[src/rtl/fpu_op_sequencer.sv]
// Issue/capture stage around the FPU: accepts one operation, holds its operands on the FPU
// inputs for that opcode's fixed latency, captures the result and hands it to writeback.
// Every latency parameter must lie in 1..63 (the counter is 6 bits and loads LAT-1).
module fpu_op_sequencer #(
  parameter int unsigned ADDSUB_LAT = 7,
  parameter int unsigned MULT_LAT   = 5,
  parameter int unsigned DIV_LAT    = 28,
  parameter int unsigned FTOI_LAT   = 6,
  parameter int unsigned ITOF_LAT   = 6,
  parameter int unsigned SQRT_LAT   = 28
) (
  input  logic        iClk,
  input  logic        iRst,
  input  logic        iValid,
  output logic        oReady,
  input  logic [2:0]  iOperation,
  input  logic [31:0] iSrc0,
  input  logic [31:0] iSrc1,
  input  logic [4:0]  iDestTag,
  output logic [31:0] oFpuSrc0,
  output logic [31:0] oFpuSrc1,
  output logic [2:0]  oFpuOperation,
  input  logic [31:0] iFpuResult,
  output logic        oValid,
  input  logic        iReady,
  output logic [31:0] oResult,
  output logic [4:0]  oDestTag,
  output logic        oIllegal
);

  typedef enum logic [1:0] {StIdle, StExec, StDone} stateE;

  stateE       stateQ, stateD;
  logic [5:0]  cntQ, cntD;
  logic [31:0] src0Q, src0D, src1Q, src1D;
  logic [2:0]  opQ, opD;
  logic [4:0]  pendTagQ, pendTagD;
  logic [31:0] resultQ, resultD;
  logic [4:0]  tagQ, tagD;
  logic        illegalQ, illegalD;

  // Counter preload: latency minus one, so EXEC lasts exactly LAT cycles.
  function automatic logic [5:0] latMinus1(input logic [2:0] op);
    logic [5:0] v;
    case (op)
      3'b000, 3'b001: v = 6'(ADDSUB_LAT - 1);
      3'b010:         v = 6'(MULT_LAT - 1);
      3'b011:         v = 6'(DIV_LAT - 1);
      3'b100:         v = 6'(FTOI_LAT - 1);
      3'b101:         v = 6'(ITOF_LAT - 1);
      3'b110:         v = 6'(SQRT_LAT - 1);
      default:        v = 6'd0;
    endcase
    return v;
  endfunction

  // Next-state and handshake outputs.
  always_comb begin
    stateD   = stateQ;
    cntD     = cntQ;
    src0D    = src0Q;
    src1D    = src1Q;
    opD      = opQ;
    pendTagD = pendTagQ;
    resultD  = resultQ;
    tagD     = tagQ;
    illegalD = illegalQ;
    oReady   = 1'b0;
    oValid   = 1'b0;
    case (stateQ)
      StIdle: begin
        oReady = 1'b1;
        if (iValid) begin
          if (iOperation == 3'b111) begin
            // Illegal ops bypass the FPU, leaving its input registers untouched.
            resultD  = 32'd0;
            illegalD = 1'b1;
            tagD     = iDestTag;
            stateD   = StDone;
          end else begin
            src0D    = iSrc0;
            src1D    = iSrc1;
            opD      = iOperation;
            pendTagD = iDestTag;
            cntD     = latMinus1(iOperation);
            stateD   = StExec;
          end
        end
      end
      StExec: begin
        if (cntQ == 6'd0) begin
          resultD  = iFpuResult;
          illegalD = 1'b0;
          // Tag is published with the result so result outputs change together.
          tagD     = pendTagQ;
          stateD   = StDone;
        end else begin
          cntD = cntQ - 6'd1;
        end
      end
      StDone: begin
        oValid = 1'b1;
        if (iReady) stateD = StIdle;
      end
      default: stateD = StIdle;
    endcase
  end

  // State register with synchronous reset; reset discards any in-flight operation.
  always_ff @(posedge iClk) begin
    if (iRst) begin
      stateQ   <= StIdle;
      cntQ     <= 6'd0;
      src0Q    <= 32'd0;
      src1Q    <= 32'd0;
      opQ      <= 3'b000;
      pendTagQ <= 5'd0;
      resultQ  <= 32'd0;
      tagQ     <= 5'd0;
      illegalQ <= 1'b0;
    end else begin
      stateQ   <= stateD;
      cntQ     <= cntD;
      src0Q    <= src0D;
      src1Q    <= src1D;
      opQ      <= opD;
      pendTagQ <= pendTagD;
      resultQ  <= resultD;
      tagQ     <= tagD;
      illegalQ <= illegalD;
    end
  end

  assign oFpuSrc0      = src0Q;
  assign oFpuSrc1      = src1Q;
  assign oFpuOperation = opQ;
  assign oResult       = resultQ;
  assign oDestTag      = tagQ;
  assign oIllegal      = illegalQ;

endmodule
[config.mk]
export PLATFORM = ihp-sg13g2
export DESIGN_NAME = fpu_op_sequencer
export DESIGN_NICKNAME = d
export VERILOG_FILES = /design/src/rtl/fpu_op_sequencer.sv
export SDC_FILE = /design/constraint.sdc
export NUM_CORES = 1
export LEC_CHECK = 0
export BUFFER_PORTS_ARGS = -buffer_cell sg13g2_buf_1
export CAP_MARGIN = 10
export CORE_MARGIN = 24
export CORE_UTILIZATION = 40
export DETAILED_ROUTE_END_ITERATION = 6
export PLACE_DENSITY = 0.81
export RECOVER_POWER = 50
export SLEW_MARGIN = 15
export SYNTH_ARGS = -nofsm -noshare
export SYNTH_HDL_FRONTEND = slang
export SYNTH_SLANG_ARGS = --single-unit
[constraint.sdc]
create_clock -name iClk -period 1.1 [get_ports iClk]
set_input_delay 0.165 -clock iClk [delete_from_list [all_inputs] [get_ports iClk]]
set_output_delay 0.165 -clock iClk [all_outputs]
set_load 0.005 [all_outputs]
* Word level (Yosys, flattened, before mapping)
Index checks and enable logic that the tools add are counted.
** Operators by class
- Reductions and logical operators :: 11
- Bitwise logic cells :: 1
- Multiplexer cells :: 24
- Add/subtract/negate cells :: 1
- Equal/unequal tests :: 15
** Operators by type and width (number)
- 32-bit 2-to-1 mux :: 3
- 32-bit one-hot mux with 2 select lines :: 1
- 5-bit one-hot mux with 4 select lines :: 1
- 6-bit 2-to-1 mux :: 3
- 5-bit 2-to-1 mux :: 3
- 3-bit equality test, second input constant :: 4
- 2-bit inequality test, second input constant :: 6
- 6-bit one-hot mux with 2 select lines :: 1
- 5-bit one-hot mux with 2 select lines :: 1
- 2-bit 2-to-1 mux :: 4
- 4-bit AND reduction :: 2
- 3-bit by 2-bit equality test with 1-bit output, second input constant :: 2
- 6-bit zero test :: 1
- 2-bit one-hot mux with 3 select lines :: 1
- 3-bit AND reduction :: 2
- 2-bit OR reduction :: 3
- 6-bit by 1-bit subtractor with 6-bit output, second input constant :: 1
- 1-bit 2-to-1 mux :: 5
- 3-bit by 1-bit equality test with 1-bit output, second input constant :: 1
- 3-bit zero test :: 1
- 2-bit by 1-bit equality test with 1-bit output, second input constant :: 1
- 2-bit equality test, second input constant :: 1
- 2-bit zero test :: 1
- 1-bit one-hot mux with 2 select lines :: 1
- other kinds (2) :: 2
** Word-level totals
- Logic and storage cells :: 61
- Flip-flop bits (word level) :: 118
- Output and inout port bits :: 107

* Logic depth before layout (Yosys ltp)
- Depth after elaboration :: 6
- Depth in mapped cells :: 9

* Worst setup path before layout
Ideal clock, no wire load.
- Path type :: register -> register
- Start point :: register cntQ[0]
- End point :: register resultQ[10] (netlist: oResult[10])
- Data required time :: 979 ps
- Cell stages (with the launch flop) :: 9
- Buffers on the path :: 3
- Path slack :: -3 ps
- Arrival :: 981 ps
- Path through :: dfrbpq_1 > nor3_2 > nand3_1 > a21o_1 > buf_4 > nand2b_2 > buf_8 > buf_16 > o21ai_1
** Between the ends
- Word-level cells in the longest chain between the ends :: 3
** RTL lines
- start: declaration :: line 34 : logic [5:0] cntQ, cntD;
- start signal: assignment :: line 123 : cntQ <= cntD;
- 6-bit zero test :: line 91 : if (cntQ == 6'd0) begin
- 2-bit inequality test (no source line)
- 4-bit AND reduction (no source line)
- end signal: assignment :: line 128 : resultQ <= resultD;
- end: declaration :: line 38 : logic [31:0] resultQ, resultD;
No other way between the ends.
A chain may end at the register's enable or synchronous reset.

* Worst setup path after layout
- Start point :: register cntQ[2]
- End point :: register resultQ[18] (netlist: oResult[18])
The elaborated chain is that of the path after synthesis.

==> impl_results.md <==
- Status: finished with violations
- Failing checks: fanout limit
- CTS HTree Levels: 5
- Placed cell count: 923
- R2R Path End: oResult[18]
- Slew HR: 92.2%
- Internal: 0.0117 W
- ANT cells: 0
- GP Congestion: 0.568
- Global-route wire length before repair: 41700 um
- CTS tree: built
- Max Freq: 928 MHz
- Final Max Slew Viols: 0
- # Taps: 0
- Pwr/cell area: 923 nW/um^2
- Crit path buf inv count: 1
- Initial antenna violation count: 0
- CTS root buf: buf_8
- DR WL/cell: 25.9 um
- Number of global-route vias before repair: 5496
- Mapped cell area: 9520 sq um
- Dominant synthesized flop cell: dfrbpq_1
- GRT overflow: 0
- Skew final: 4.88 ps
- NetSw: 0.00281 W
- Worst Hold Depth: 3
- Hold WC Path Type: primary input to flop
- CTS max path bufs: 3
- Fillers: 1050
- Worst hold slack: 16.9 ps
- Via/cell ratio: 5.13
- Placed cell areas: 12200 sq um
- Top-count cell post-synth: nand2_1
- Largest net degree at the start of global routing: 17
- Critical path class: flop to flop
- Logic pwr share: 13.2%
- R2r startpoint: cntQ[2]
- Final Hold Viols: 0
- Unrepaired setup endpoints after global routing: yes
- Crit path max fanout: 8
- Yosys warns: 1
- Startpoint types: flop
- Hold endpoint: stateQ[1]
- Number of nets in the layout: 1195
- Final setup viols: 0
- Register share of total power: 45.2%
- Initial core utilization: 40.8%
- Clk network pwr share: 41.6%
- Synth area leader: dfrbpq_1
- Reg-to-reg slack, setup: 20 ps
- Worst Max-Slew Pin Slew: 197 ps
- Slowest cell delay on critical path: 180 ps
- Delay-heaviest family, CP: simple AND/OR/NAND/NOR gates
- Standard-cell rows: 40
- CP startpoint: cntQ[2]
- Core ar.: 23300 sq um
- P_leak: 618 nW
- Worst-path clk slew: 20 ps
- 1st-iter DRT viols: 271
- DIE HEIGHT: 202 um
- Post-Syn Area per Cell: 17.1 sq um
- All-layer global routing usage: 9.03%
- Sequential-to-total area share from yosys stat: 60.7%
- Layout area overhead: 64.8%
- Crit share post-route: 98.0%
- Area contributors post-synth: dfrbpq_1 (61%), nand2_1 (14%), a21oi_1 (7.8%)
- Fin area: 15700 sq um
- Slowest stage cell, crit path: dfrbpq_2
- Pins over their fanout limit: 1
- Post-synth cell types: 28
- Overall Power: 0.0145 W
- Arrival time worst endpoint: 1320 ps
- Port Buffers: 214
- Post-route DRC: 0
- Hold_sp: iReady
- Register area: 5790 sq um
- Crit path capture type: flop
- DP Wirelength: 19200 um
- Die area: 40900 sq um
- Cell breakdown of the critical path: nor3_2 > nand3_1 > a21o_1 > nand2b_2 > buf_2 > o21ai_1
- Cells after Synth: 555
- Clock latency on the worst-skew pair: 360 ps
- #FFs+latches synth: 118
- Req. time, crit path: 1340 ps
- Total number of vias: 5617
- Multi-input logic area: 3090 sq um
- Maximum VDD drop: 15.0 mV
- Final wirelength: 28400 um
- CTS Buf Count: 49
- Die width: 202 um
- IO Pins: 215
- CTS Sinks: 118
- Reg2Reg Depth: 6
- Pre-Repair DR Iteration Count: 5
- Antenna Nets Post-Route: 0
- Top cells by count, synth: nand2_1 (179), dfrbpq_1 (118), a21oi_1 (82), o21ai_1 (36), inv_1 (35)
- Final std cells w/o fill: 1095
- Share of layout cells above drive strength 1: 10.7%
- Sw Share: 19.4%
- Yosys top cell area share: 60.7%
- Post-layout min period: 1080 ps
- Max Cap Viol: 0
-- power groups by stage --
| stage | clock (W) | combinational (W) | sequential, W |
|---|---|---|---|
| after global routing | 0.00632 | 0.00211 | 0.00657 |
| after floorplan | 0 | 0.000857 | 0.00656 |
| final | 0.00602 | 0.00192 | 0.00654 |
| after global placement | 0 | 0.00147 | 0.00656 |
| after CTS | 0.00606 | 0.00174 | 0.00653 |
| after detailed placement | 0 | 0.00150 | 0.00657 |
-- kinds of logic after synthesis --
logic type | Yosys count | share of synthesized area, %
other | 1 | 0.0763
muxes | 6 | 1.14
AOI/OAI and AO/OA | 122 | 11.8
and+or+nand+nor | 229 | 18.3
xor gates and xnor gates | 3 | 0.458
buffers and inverters | 76 | 7.44
DFF | 118 | 60.7
-- metal layers --
| layer | GRT usage [%] | routed length (um) | vias to the layer above |
|---|---|---|---|
| Metal1 | - | - | 2838 |
| Metal2 | 25.2 | 16300 | 2587 |
| Metal3 | 12.2 | 10600 | 187 |
| Metal4 | 0.277 | 1400 | 5 |
| Metal5 | 0 | 7 | - |
-- how the worst max path moves through the flow --
stage               cells after the start      endpoint  slack [ps]
detailed placement                      8  oFpuSrc0[21]        -160
finish                                  6   oResult[18]          20
floorplan                               8   oResult[10]           4
CTS                                     6  oFpuSrc0[19]           8
global route                            7   oDestTag[2]         -70
global placement                        8  oFpuSrc0[25]        -110
-- cell usage in the layout (no fill, tap or decap), drive strengths merged --
master       count
xor2             2
nor4             1
and3             1
mux2             6
a21o             1
nor2            18
inv             45
a22oi            1
xnor2            1
nand3            3
tiehi          118
nor3            15
dfrbpq         118
a221oi           1
o21ai           36
nor2b            4
a21oi           83
nand2b           5
buf            353
dlygate4sd3    101
or2              3
nand2          179
-- repair_timing --
action                                  CTS  global route
resized for setup                         4            34
setup buffers                             1            12
hold buffers                            101             0
pin swaps                                 1            10
hold endpoints to repair                101             0
endpoints found under the setup margin   60            93
-- registers in the layout, summed over array words and instances, names as in the netlist --
register,cells
pendTagQ,5
cntQ,6
oIllegal,1
oDestTag,5
oFpuSrc0,32
oResult,32
oFpuSrc1,32
stateQ,2
oFpuOperation,3
-- tightest hold or removal path: cells and delay by family --
kind / cells / cell delay [ps]
AO/OA/AOI/OAI: 1 / 50
AND/OR/NAND/NOR: 1 / 70
buffers and inverters: 1 / 50
-- area by class of cell --
cell class,count,area share [%]
Sequential cell,118,36.9
Timing Repair Buffer,405,26.8
Multi-Input combinational cell,360,19.7
Clock buffer,49,9.59
Tie cell,118,5.46
Inverter,35,1.21
Clock inverter,10,0.347
-- through the flow --
stage / TNS [ps] / setup WS, ps / utilization, %
3_5_place_dp: -9840 / -158 / 52.4
2_1_floorplan: 0 / 4.28 / -
6_report: 0 / 22.0 / 67.3
4_1_cts: 0 / 8.49 / 66.3
5_1_grt: -1440 / -71.4 / 67.3
3_3_place_gp: -8210 / -113 / 52.4
Power figures use the tool's default switching activity.
